**config.mk**
```make
export PLATFORM = ihp-sg13g2
export DESIGN_NAME = stack_sequencer_flat
export DESIGN_NICKNAME = d
export VERILOG_FILES = /design/src/rtl/stack_sequencer_if.sv /design/src/rtl/stack_sequencer.sv /design/src/flat_wrapper.sv
export SDC_FILE = /design/constraint.sdc
export NUM_CORES = 1
export LEC_CHECK = 0
export BUFFER_PORTS_ARGS = -buffer_cell sg13g2_buf_4
export CORE_ASPECT_RATIO = 1.4
export CORE_MARGIN = 20
export CORE_UTILIZATION = 34
export DETAILED_ROUTE_END_ITERATION = 8
export GPL_ROUTABILITY_DRIVEN = 0
export SYNTH_ARGS = -nofsm -noshare
export SYNTH_HDL_FRONTEND = slang
export SYNTH_SLANG_ARGS = --single-unit
```
**constraint.sdc**
```tcl
create_clock -name clk -period 2.25 [get_ports clk]
set_input_delay 0.3375 -clock clk [delete_from_list [all_inputs] [get_ports clk]]
set_output_delay 0.3375 -clock clk [all_outputs]
set_load 0.05 [all_outputs]
```
**src/rtl/stack_sequencer_if.sv**
```systemverilog
// stack_sequencer_if: request, stack-pointer, memory bus and result signals of the stack sequencer
interface stack_sequencer_if;
  logic        start;
  logic        op_push;
  logic [1:0]  op_count;
  logic [7:0]  byte0_in;
  logic [7:0]  byte1_in;
  logic [7:0]  byte2_in;
  logic [7:0]  sp_in;
  logic        rdy;
  logic [7:0]  db_in;
  logic [15:0] address_out;
  logic [7:0]  dout;
  logic        we;
  logic        re;
  logic        sp_increment;
  logic        sp_decrement;
  logic        busy;
  logic        done;
  logic [7:0]  res0;
  logic [7:0]  res1;
  logic [7:0]  res2;
  modport master (
    output start, op_push, op_count, byte0_in, byte1_in, byte2_in, sp_in, rdy, db_in,
    input  address_out, dout, we, re, sp_increment, sp_decrement, busy, done, res0, res1, res2
  );
  modport slave (
    input  start, op_push, op_count, byte0_in, byte1_in, byte2_in, sp_in, rdy, db_in,
    output address_out, dout, we, re, sp_increment, sp_decrement, busy, done, res0, res1, res2
  );
endinterface

```
**src/rtl/stack_sequencer.sv**
```systemverilog
// stack_sequencer: runs 1-3 back-to-back push or pull cycles on the page-1 stack
module stack_sequencer #(
  parameter logic [7:0] STACK_PAGE = 8'h01
) (
  input logic          clk,
  input logic          reset_n,
  stack_sequencer_if.slave bus
);
  typedef enum logic [1:0] {IDLE, STEP, DONE} state_t;
  state_t      state_q;
  logic        push_q;
  logic [1:0]  cnt_q;
  logic [1:0]  k_q;
  logic [15:0] addr_q;
  logic [7:0]  dout_q;
  logic [7:0]  byte_q [3];
  logic [7:0]  res_q [3];
  logic        step;
  logic        commit;
  logic        last;
  logic [15:0] addr_d;
  logic [7:0]  byte_k;
  // Current-step decode: pulls address SP+1 because the pointer names the next free slot
  always_comb begin
    step   = state_q == STEP;
    commit = step && bus.rdy;
    last   = k_q == cnt_q - 2'd1;
    addr_d = {STACK_PAGE, push_q ? bus.sp_in : bus.sp_in + 8'd1};
    byte_k = k_q == 2'd0 ? byte_q[0] : k_q == 2'd1 ? byte_q[1] : byte_q[2];
  end
  // Outside STEP the bus shows the last committed address/data so it never glitches in IDLE
  assign bus.address_out  = step ? addr_d : addr_q;
  assign bus.dout         = step && push_q ? byte_k : dout_q;
  assign bus.we           = step && push_q;
  assign bus.re           = step && !push_q;
  assign bus.sp_decrement = commit && push_q;
  assign bus.sp_increment = commit && !push_q;
  assign bus.busy         = state_q != IDLE;
  assign bus.done         = state_q == DONE;
  assign bus.res0         = res_q[0];
  assign bus.res1         = res_q[1];
  assign bus.res2         = res_q[2];
  // Sequencer FSM: capture request, advance one byte per ready cycle, pulse done
  always_ff @(posedge clk or negedge reset_n) begin
    if (!reset_n) begin
      state_q <= IDLE;
      push_q  <= 1'b0;
      cnt_q   <= 2'd0;
      k_q     <= 2'd0;
      addr_q  <= 16'd0;
      dout_q  <= 8'd0;
      byte_q  <= '{default: 8'd0};
      res_q   <= '{default: 8'd0};
    end else if (state_q == IDLE) begin
      if (bus.start && bus.op_count != 2'd0) begin
        state_q <= STEP;
        push_q  <= bus.op_push;
        cnt_q   <= bus.op_count;
        k_q     <= 2'd0;
        byte_q  <= '{bus.byte0_in, bus.byte1_in, bus.byte2_in};
      end
    end else if (commit) begin
      addr_q <= addr_d;
      if (push_q) dout_q <= byte_k;
      else res_q[k_q] <= bus.db_in;
      k_q     <= k_q + 2'd1;
      state_q <= last ? DONE : STEP;
    end else if (state_q == DONE) begin
      state_q <= IDLE;
    end
  end
endmodule
```
**src/flat_wrapper.sv**
```systemverilog
// flat-port wrapper written by rule: the top's interface ports become plain ports
module stack_sequencer_flat 
#(
  parameter logic [7:0] STACK_PAGE = 8'h01
)
  (clk, reset_n, bus_start, bus_op_push, bus_op_count, bus_byte0_in, bus_byte1_in, bus_byte2_in, bus_sp_in, bus_rdy, bus_db_in, bus_address_out, bus_dout, bus_we, bus_re, bus_sp_increment, bus_sp_decrement, bus_busy, bus_done, bus_res0, bus_res1, bus_res2);
  stack_sequencer_if bus_i ();
  input logic clk;
  input logic reset_n;
  input wire logic [$bits(bus_i.start)-1:0] bus_start;
  input wire logic [$bits(bus_i.op_push)-1:0] bus_op_push;
  input wire logic [$bits(bus_i.op_count)-1:0] bus_op_count;
  input wire logic [$bits(bus_i.byte0_in)-1:0] bus_byte0_in;
  input wire logic [$bits(bus_i.byte1_in)-1:0] bus_byte1_in;
  input wire logic [$bits(bus_i.byte2_in)-1:0] bus_byte2_in;
  input wire logic [$bits(bus_i.sp_in)-1:0] bus_sp_in;
  input wire logic [$bits(bus_i.rdy)-1:0] bus_rdy;
  input wire logic [$bits(bus_i.db_in)-1:0] bus_db_in;
  output wire logic [$bits(bus_i.address_out)-1:0] bus_address_out;
  output wire logic [$bits(bus_i.dout)-1:0] bus_dout;
  output wire logic [$bits(bus_i.we)-1:0] bus_we;
  output wire logic [$bits(bus_i.re)-1:0] bus_re;
  output wire logic [$bits(bus_i.sp_increment)-1:0] bus_sp_increment;
  output wire logic [$bits(bus_i.sp_decrement)-1:0] bus_sp_decrement;
  output wire logic [$bits(bus_i.busy)-1:0] bus_busy;
  output wire logic [$bits(bus_i.done)-1:0] bus_done;
  output wire logic [$bits(bus_i.res0)-1:0] bus_res0;
  output wire logic [$bits(bus_i.res1)-1:0] bus_res1;
  output wire logic [$bits(bus_i.res2)-1:0] bus_res2;
  assign bus_i.start = bus_start;
  assign bus_i.op_push = bus_op_push;
  assign bus_i.op_count = bus_op_count;
  assign bus_i.byte0_in = bus_byte0_in;
  assign bus_i.byte1_in = bus_byte1_in;
  assign bus_i.byte2_in = bus_byte2_in;
  assign bus_i.sp_in = bus_sp_in;
  assign bus_i.rdy = bus_rdy;
  assign bus_i.db_in = bus_db_in;
  assign bus_address_out = bus_i.address_out;
  assign bus_dout = bus_i.dout;
  assign bus_we = bus_i.we;
  assign bus_re = bus_i.re;
  assign bus_sp_increment = bus_i.sp_increment;
  assign bus_sp_decrement = bus_i.sp_decrement;
  assign bus_busy = bus_i.busy;
  assign bus_done = bus_i.done;
  assign bus_res0 = bus_i.res0;
  assign bus_res1 = bus_i.res1;
  assign bus_res2 = bus_i.res2;
  stack_sequencer #(.STACK_PAGE(STACK_PAGE)) u_core (.clk(clk), .reset_n(reset_n), .bus(bus_i));
endmodule
```
==> run metrics, run 1 <==
run status=finished, violations left; failing checks=max-fanout violations; Int Power=0.004877 W; CTS-repair resized insts=0; Setup Fix Bufs, Post-CTS=0; fraction of power spent switching nets=0.3035; Avg Synthesized Cell Area=23.26 um2; max-slew violation count=0; element type at the critical path end=output port; vias in the first global route=2,509; clock skew=0.004868 ns; CTS tree=done; CP Data Required Time=1.91 ns; starting density of the core=0.3548; clock latency on the worst-skew pair=0.29 ns; Final period util=0.7794; hold_ws=0.2383 ns; root cell of the clock tree=buf_8; Metal3 wire len=5058 um; register area share after synthesis=0.5878; slowest cell on the critical path=buf_1; Slew headroom=0.7674; DRC=0; Layout area overhead=37.22%; Critical Path AT=1.42 ns; CP max stage delay=0.27 ns; max cap viols=0; Setup Crit Path Kind=register to output port; n_diodes=0; Tap Count=0; post-synthesis cell type count=26; port bufs=93; Synth Register Bits=72; Pre-antenna DRT Iters=4; hold-fix buffers at CTS=0; Synth top area share=0.5878; Num CTS Buffers=17; Lkg Pwr=610.0 nW; maximum VDD drop=0.01505 V; most area-hungry cell type in the Yosys netlist=dfrbpq_1; top fanout value on the critical path=7; Gate Count Post-Synth=258; max frequency=570.3 MHz; synthesized area=6000 um2; Finish-stage setup viols=0; Synth Warn #=1; Die H=197.2 um; crit-path cells=buf_1 -> mux2_1 -> mux2_1 -> mux2_1 -> buf_4; DIE AREA=30,030 um2; HPWL after detailed placement=9697 um; combinational power share=0.382; largest net degree at the start of global routing=17; share of cells above drive strength 1=0.3059; routed vias/inst=5.648; synth top area cells=dfrbpq_1 (59%), mux2_1 (25%), o21ai_1 (2.9%); PD cells=850.6 nW/um2; Psw=0.002126 W; via count=2,197; initial antenna violation count=0; DRT Metal2 WL=6951 um; layout net count=430; global-route usage over all layers=0.05732; 1st-iter DRT viols=117; most used cell, CP=mux2_1; Worst-Margin Slew=0.5831 ns; WL final=12,040 um; clk sinks=72; pre-CTS WS=0.6011 ns; final setup margin=0.4964 ns; class of the worst hold path=input pin to register; H-tree depth=4; antenna viol nets, final=0; FF-to-FF setup slack=0.88 ns; total gr overflow=0; Max clock buf depth=2; CTS clock-pin slew for the worst setup and hold paths=0.03 ns; Reg power frac=0.404; wire per inst=30.95 um; Fill cells=957; core area=16,910 um2; Fin. Hold Viols=0; first-pass GRT wire length=18,630 um; setup tns final=0 ns; Metal4 wire length=28 um; RSZ-0062 raised after global routing=no; max-fanout violation count=1; die width=152.3 um; post-layout min period=1.754 ns; num rows=40; Critical Path Source Type=register; Clock Power Share=0.214; Top Ports=101
-- layout make-up --
class,count,area (um2),area share
Sequential cell,72,3527,0.4284
Multi-Input combinational cell,164,2306,0.2801
Timing Repair Buffer,119,1546,0.1877
Clock buffer,17,749.3,0.09101
Tie cell,7,50.80,0.006170
Clock inverter,8,43.55,0.005289
Inverter,2,10.89,0.001322
-- flip-flops by register name, indices dropped and copies added, names as in the netlist --
register	flops
u_core.k_q	2
u_core.dout_q	8
u_core.bus.res1	8
u_core.bus.res0	8
u_core.addr_q	9
u_core.bus.res2	8
u_core.push_q	1
u_core.byte_q	24
u_core.state_q	2
u_core.cnt_q	2
-- cell families (layout without fill, tap and decap cells) --
| family | Yosys count | after routing | share of synthesized area |
|---|---|---|---|
| AO/OA/AOI/OAI | 22 | 22 | 0.03387 |
| XOR/XNOR | 9 | 9 | 0.02177 |
| buffers and inverters | 21 | 146 | 0.02661 |
| flip-flops | 72 | 72 | 0.5878 |
| multiplexers | 84 | 84 | 0.2540 |
| other | 1 | 7 | 0.001210 |
| AND/OR/NAND/NOR | 49 | 49 | 0.07469 |
-- power groups by stage --
stage          registers, W  logic (W)  clock network [W]
2_1_floorplan       0.00310    0.00151                  0
3_3_place_gp        0.00283    0.00269                  0
3_5_place_dp        0.00285    0.00271                  0
4_1_cts             0.00284    0.00272            0.00152
5_1_grt             0.00289    0.00286            0.00157
6_report            0.00283    0.00268            0.00150
-- placed cells by master, fill, tap and decap left out, drive strengths merged, types with 3 or more instances in the layout --
cell type,synthesis,final
buf,19,136
mux2,84,84
dfrbpq,72,72
nand2,21,21
o21ai,19,19
inv,2,10
xor2,7,7
tielo,1,7
nor2b,6,6
nor2,5,5
nand2b,4,4
and2,3,3
-- stage by stage --
stage	total power, W	cell area, um2	instances	utilization
finish	0.007004	8234	389	0.4869
global route	0.007318	8234	389	0.4869
CTS	0.007085	8234	389	0.4869
detailed placement	0.005557	7441	364	0.4400
global placement	0.005523	7441	364	0.4400
floorplan	0.004616	6044	264	-
-- final timing paths --
kind / from / to / cells after the start
worst max-delay path: u_core.k_q[0]$_DFFE_PN0P_ / bus_dout[1] / 5
worst min-delay path: bus_byte2_in[2] / u_core.byte_q[2]$_DFFE_PN0P_ / 2
worst max register to register: u_core.state_q[0]$_DFFE_PN0P_ / u_core.byte_q[16]$_DFFE_PN0P_ / 5
worst min register to register: u_core.addr_q[8]$_DFFE_PN0P_ / u_core.addr_q[8]$_DFFE_PN0P_ / 1
max in group asynchronous: reset_n / u_core.byte_q[17]$_DFFE_PN0P_ / 4
min in group asynchronous: reset_n / u_core.bus.res2[7]$_DFFE_PN0P_ / 1
-- worst max-delay path: cells and delay by family (launching register included) --
| kind | cells | cell delay (ns) |
|---|---|---|
| buffers and inverters | 2 | 0.38 |
| flip-flops | 1 | 0.26 |
| multiplexers | 3 | 0.49 |
-- routing by layer --
layer / GRT usage / part of all wire
Metal2: 0.1503 / 0.58
Metal3: 0.08660 / 0.42
Metal4: 0 / 0.0023
Metal5: 0 / 0
-- synthesized netlist by cell type --
cell type / instances
mux2_1: 84
tielo: 1
nor2b_1: 5
buf_2: 2
xnor2_1: 2
nor3_2: 1
and2_1: 3
nand2_2: 1
buf_4: 1
nand4_1: 2
nand2_1: 20
nand2b_1: 4
nand3b_1: 1
or2_1: 1
nor2_1: 5
buf_1: 16
dfrbpq_1: 72
a21o_1: 1
and3_1: 1
nand3_1: 2
nor4_2: 2
xor2_1: 7
o21ai_1: 19
a21oi_1: 2
inv_1: 2
nor2b_2: 1
(Power assumes the default switching activity.)
==> inputs of run 2 (changes only) <==
- clock period: 2.25 -> 1.4 ns (I/O delays scaled with it)
==> run metrics, run 2 (synthesis gave the netlist of run 1 again) <==
largest registers=u_core.byte_q x24, u_core.addr_q x9 (unchanged); Max Used Layer=Metal4 (unchanged); top fanout value on the critical path=7 (unchanged); via count=2,226 (was 2,197); max frequency=747.8 MHz; antenna viol nets, final=0 (unchanged); RSZ-0062 raised after global routing=yes (was no); DIE AREA=30,030 um2 (unchanged); Fill cells=930 (was 957); commonest non-fill, non-tap cells in the layout=buf_4 (94), mux2_1 (83), dfrbpq_1 (68), buf_1 (25) (was buf_4 (93), mux2_1 (84), dfrbpq_1 (72), buf_1 (22), nand2_1 (20)); Lkg Pwr=603.4 nW (was 610.0 nW); total gr overflow=0 (unchanged); Die H=197.2 um (unchanged); initial antenna violation count=0 (unchanged); Num CTS Buffers=17 (unchanged); core area=16,910 um2 (unchanged); Worst-Margin Slew=0.2383 ns (was 0.5831 ns); Largest register FFs=24 (unchanged); leading cell type in the layout, fill and taps excluded=buf_4 (unchanged); n_diodes=0 (unchanged); final setup margin=0.06268 ns (was 0.4964 ns); DRT Metal2 WL=6983 um (was 6951 um); starting density of the core=0.3548 (unchanged); run status=finished, violations left (unchanged); Layout area overhead=41.09% (was 37.22%); PD cells=1355 nW/um2 (was 850.6 nW/um2); final std cells w/o fill=404 (was 389); CP Data Required Time=1.19 ns (was 1.91 ns); H-tree depth=4 (unchanged); class of the worst hold path=input pin to register (unchanged); largest net degree at the start of global routing=17 (unchanged); WL final=12,040 um (about the same); max-slew violation count=0 (unchanged); Setup Crit Path Kind=register to output port (unchanged); die width=152.3 um (unchanged); routed vias/inst=5.510 (was 5.648); global-route usage over all layers=0.05636 (was 0.05732); num rows=40 (unchanged); Slew headroom=0.9050 (was 0.7674); clock latency on the worst-skew pair=0.29 ns (about the same); port bufs=93 (unchanged); max-fanout violation count=1 (unchanged); Top Ports=101 (unchanged); max cap viols=0 (unchanged); Tap Count=0 (unchanged); HPWL after detailed placement=9606 um (was 9697 um); vias in the first global route=2,524 (was 2,509); hold_ws=0.1132 ns (was 0.2383 ns); Finish-stage setup viols=0 (unchanged); Critical Path Source Type=register (unchanged); post-layout min period=1.337 ns; crit-path cells=inv_4 -> buf_2 -> mux2_1 -> mux2_2 -> buf_8 (was buf_1 -> mux2_1 -> mux2_1 -> mux2_1 -> buf_4); clk sinks=72 (unchanged); element type at the critical path end=output port (unchanged); first-pass GRT wire length=18,110 um (was 18,630 um); wire per inst=29.80 um (was 30.95 um); register with the most flip-flops=u_core.byte_q (unchanged); CTS clock-pin slew for the worst setup and hold paths=0.03 ns (about the same); Critical Path AT=1.13 ns (was 1.42 ns); Metal3 wire len=4986 um (was 5058 um); pre-CTS WS=0.07780 ns (was 0.6011 ns); 1st-iter DRT viols=74 (was 117); Max clock buf depth=2 (unchanged); layout net count=445 (was 430); root cell of the clock tree=buf_8 (unchanged); CTS tree=done (unchanged); failing checks=max-fanout violations (unchanged); Final period util=0.9552; slowest cell on the critical path=dfrbpq_2 (was buf_1); CP max stage delay=0.22 ns (was 0.27 ns); Pre-antenna DRT Iters=4 (unchanged); placed cell count=374 (was 364); maximum VDD drop=0.01767 V (was 0.01505 V); share of cells above drive strength 1=0.3465 (was 0.3059); Metal4 wire length=68 um (was 28 um); hold-fix buffers at CTS=0 (unchanged); clock skew=0.004644 ns (was 0.004868 ns); DRC=0 (unchanged); Fin. Hold Viols=0 (unchanged); setup tns final=0 ns (unchanged)
==> run 2: changes by cell type in the layout (fill, tap and decap cells not counted), moves of 3 or more <==
cell | before | now
buf_8 | 1 | 6
buf_1 | 22 | 25
dfrbpq_2 | 0 | 4
dfrbpq_1 | 72 | 68
buf_2 | 4 | 10
==> run 2: path summary, 6_finish.rpt <==
| check | slack (ns) | from | depth (start not counted) | endpoint |
|---|---|---|---|---|
| worst max register to register | 0.25 | u_core.state_q[0]$_DFFE_PN0P_ | 6 | u_core.bus.res2[5]$_DFFE_PN0P_ |
| worst min-delay path | 0.11 | bus_byte0_in[6] | 2 | u_core.byte_q[22]$_DFFE_PN0P_ |
| worst max-delay path | 0.06 | u_core.k_q[1]$_DFFE_PN0P_ | 5 | bus_dout[3] |
| min in group asynchronous | 0.20 | reset_n | 2 | u_core.bus.res0[3]$_DFFE_PN0P_ |
| worst min register to register | 0.28 | u_core.addr_q[2]$_DFFE_PN0P_ | 2 | u_core.addr_q[2]$_DFFE_PN0P_ |
| max in group asynchronous | 0.87 | reset_n | 3 | u_core.byte_q[7]$_DFFE_PN0P_ |
==> run 2: what timing repair did <==
item,CTS,global route
setup buffers,2,3
endpoints found under the setup margin,16,16
pin swaps,1,5
gates resized for setup,13,8
==> run 2: cell type report <==
cell class                      instances  area [um2]  share of cell area
Multi-Input combinational cell        164        2317              0.2737
Clock inverter                          8       43.55            0.005144
Clock buffer                           17       749.3             0.08851
Timing Repair Buffer                  134        1755              0.2072
Inverter                                2       16.33            0.001929
Sequential cell                        72        3534              0.4175
Tie cell                                7       50.80            0.006001
==> run 2: per-stage QoR <==
step / instance area, um2 / utilization / total power [W]
2_1_floorplan: 6044 / - / 0.007418
3_3_place_gp: 7561 / 0.4471 / 0.008937
3_5_place_dp: 7561 / 0.4471 / 0.008989
4_1_cts: 8412 / 0.4974 / 0.01154
5_1_grt: 8466 / 0.5006 / 0.01199
6_report: 8466 / 0.5006 / 0.01147
==> run 2: metal layers <==
metal,GRT usage,up-vias
Metal2,0.1500,977
Metal3,0.08349,12
Metal1,-,1237
Metal5,0,-
Metal4,0,0
==> run 2: critical path: cells and delay by family (launching register included) <==
kind	cells	cell delay (ns)
mux	2	0.34
buf+inv	3	0.28
flops	1	0.22
==> run 2: power by group <==
group          internal, W  switching, W
Clock              0.00172      0.000695
Combinational      0.00211       0.00240
Sequential         0.00419      0.000358
Total              0.00802       0.00345
==> inputs of run 3 (changes only) <==
- MAX_ROUTING_LAYER: not set -> Metal4
==> run metrics, run 3 (synthesis gave the netlist of run 1 again) <==
Finished Cell Area=8466 um2 (unchanged); global-route usage over all layers=0.07839 (was 0.05636); placed cell areas=7561 um2 (unchanged); Critical Path AT=1.12 ns (was 1.13 ns); Worst-Margin Slew=0.2380 ns (was 0.2383 ns); Fin. Hold Viols=0 (unchanged); total gr overflow=0 (unchanged); largest registers=u_core.byte_q x24, u_core.addr_q x9 (unchanged); class of the worst hold path=input pin to register (unchanged); routed vias/inst=5.431 (was 5.510); Crit. Startpoint=u_core.push_q$_DFFE_PN0P_ (was u_core.k_q[1]$_DFFE_PN0P_); RSZ-0062 raised after global routing=yes (unchanged); clock latency on the worst-skew pair=0.29 ns (about the same); Tap Count=0 (unchanged); max cap viols=0 (unchanged); antenna viol nets, final=0 (unchanged); Top Ports=101 (unchanged); wire per inst=29.75 um (was 29.80 um); share of cells above drive strength 1=0.3465 (unchanged); Int Power=0.008019 W (about the same); Finish-stage setup viols=0 (unchanged); starting density of the core=0.3548 (unchanged); commonest non-fill, non-tap cells in the layout=buf_4 (94), mux2_1 (83), dfrbpq_1 (68), buf_1 (25) (unchanged); CTS tree=done (unchanged); fraction of power spent switching nets=0.3004 (was 0.3008); leading cell type in the layout, fill and taps excluded=buf_4 (unchanged); largest net degree at the start of global routing=17 (unchanged); CP Data Required Time=1.19 ns (about the same); CTS clock-pin slew for the worst setup and hold paths=0.03 ns (about the same); maximum VDD drop=0.01768 V (was 0.01767 V); 1st-iter DRT viols=75 (was 74); failing checks=max-fanout violations (unchanged); max-slew violation count=0 (unchanged); max frequency=749.7 MHz (was 747.8 MHz); Reg power frac=0.396 (about the same); WL final=12,020 um (was 12,040 um); n_diodes=0 (unchanged); r2r startpoint=u_core.state_q[0]$_DFFE_PN0P_ (unchanged); via count=2,194 (was 2,226); initial antenna violation count=0 (unchanged); Lkg Pwr=603.4 nW (unchanged); final std cells w/o fill=404 (unchanged); Die H=197.2 um (unchanged); Layout area overhead=41.09% (unchanged); Final period util=0.9527 (was 0.9552); top fanout value on the critical path=6 (was 7); Psw=0.003443 W (was 0.003451 W); Slew headroom=0.9051 (was 0.9050); FF-to-FF setup slack=0.24 ns (was 0.25 ns); final setup margin=0.06616 ns (was 0.06268 ns); H-tree depth=4 (unchanged); port bufs=93 (unchanged); PD cells=1354 nW/um2 (was 1355 nW/um2); core area=16,910 um2 (unchanged); HPWL after detailed placement=9606 um (unchanged); Setup Crit Path Kind=register to output port (unchanged); root cell of the clock tree=buf_8 (unchanged); Clock Power Share=0.211 (about the same); vias in the first global route=2,529 (was 2,524); first-pass GRT wire length=18,120 um (was 18,110 um); critical hold path startpoint=bus_byte0_in[6] (unchanged); num rows=40 (unchanged); DIE AREA=30,030 um2 (unchanged); run status=finished, violations left (unchanged); post-layout min period=1.334 ns (was 1.337 ns); clock skew=0.003781 ns (was 0.004644 ns); element type at the critical path end=output port (unchanged); Num CTS Buffers=17 (unchanged); die width=152.3 um (unchanged); layout net count=445 (unchanged); max-fanout violation count=1 (unchanged); Largest register FFs=24 (unchanged); register with the most flip-flops=u_core.byte_q (unchanged); Pre-antenna DRT Iters=4 (unchanged); DRC=0 (unchanged); Design Power=0.01146 W (was 0.01147 W); clk sinks=72 (unchanged); Critical Path Source Type=register (unchanged); Max clock buf depth=2 (unchanged); pre-CTS WS=0.07780 ns (unchanged); setup tns final=0 ns (unchanged); placed cell count=374 (unchanged); combinational power share=0.393 (about the same)
run 3: cell counts in the layout (fill, tap and decap cells not counted):
Identical to the previous run, type by type.
run 3: power groups by stage:
stage	registers [W]	clock network (W)	logic (W)
3_3_place_gp	0.00454	0	0.00439
6_report	0.00454	0.00242	0.00450
3_5_place_dp	0.00456	0	0.00442
5_1_grt	0.00463	0.00254	0.00481
4_1_cts	0.00456	0.00247	0.00451
2_1_floorplan	0.00499	0	0.00243
run 3: stage by stage:
step                        util  hold slack (ns)
final                     0.5006           0.1133
after global routing      0.5006          0.08229
after CTS                 0.4974          0.08867
after detailed placement  0.4471           0.2772
after global placement    0.4471           0.2721
after floorplan                -           0.2607
run 3: timing repair:
item / 4_1_cts / 5_1_grt
pin swaps: 1 / 5
setup buffers: 2 / 3
hold buffers: 0 / 0
endpoints found under the setup margin: 16 / 16
gates resized for setup: 13 / 8
run 3: final timing paths:
| path | to | depth (start not counted) |
|---|---|---|
| setup / recovery | bus_address_out[5] | 5 |
| hold / removal | u_core.byte_q[22]$_DFFE_PN0P_ | 2 |
| setup reg to reg | u_core.bus.res2[7]$_DFFE_PN0P_ | 6 |
| hold reg to reg | u_core.addr_q[2]$_DFFE_PN0P_ | 2 |
| max in group asynchronous | u_core.byte_q[7]$_DFFE_PN0P_ | 3 |
| min in group asynchronous | u_core.bus.res0[3]$_DFFE_PN0P_ | 2 |
run 3: critical path: stages, from the launching register on:
cell	delay [ns]
dfrbpq_2	0.18
nor2b_2	0.10
nand4_1	0.13
xor2_1	0.14
o21ai_1	0.12
buf_4	0.16
run 3: final cells by class:
class	count	area, um2
Fill cell	930	8444
Sequential cell	72	3534
Multi-Input combinational cell	164	2317
Timing Repair Buffer	134	1755
Clock buffer	17	749.3
Tie cell	7	50.80
Clock inverter	8	43.55
Inverter	2	16.33
run 3: metal layers:
layer	wire length, um	global-route usage	up-vias
Metal5	0	-	-
Metal4	27	0	0
Metal3	4969	0.08349	6
Metal2	7023	0.1500	950
Metal1	-	-	1238
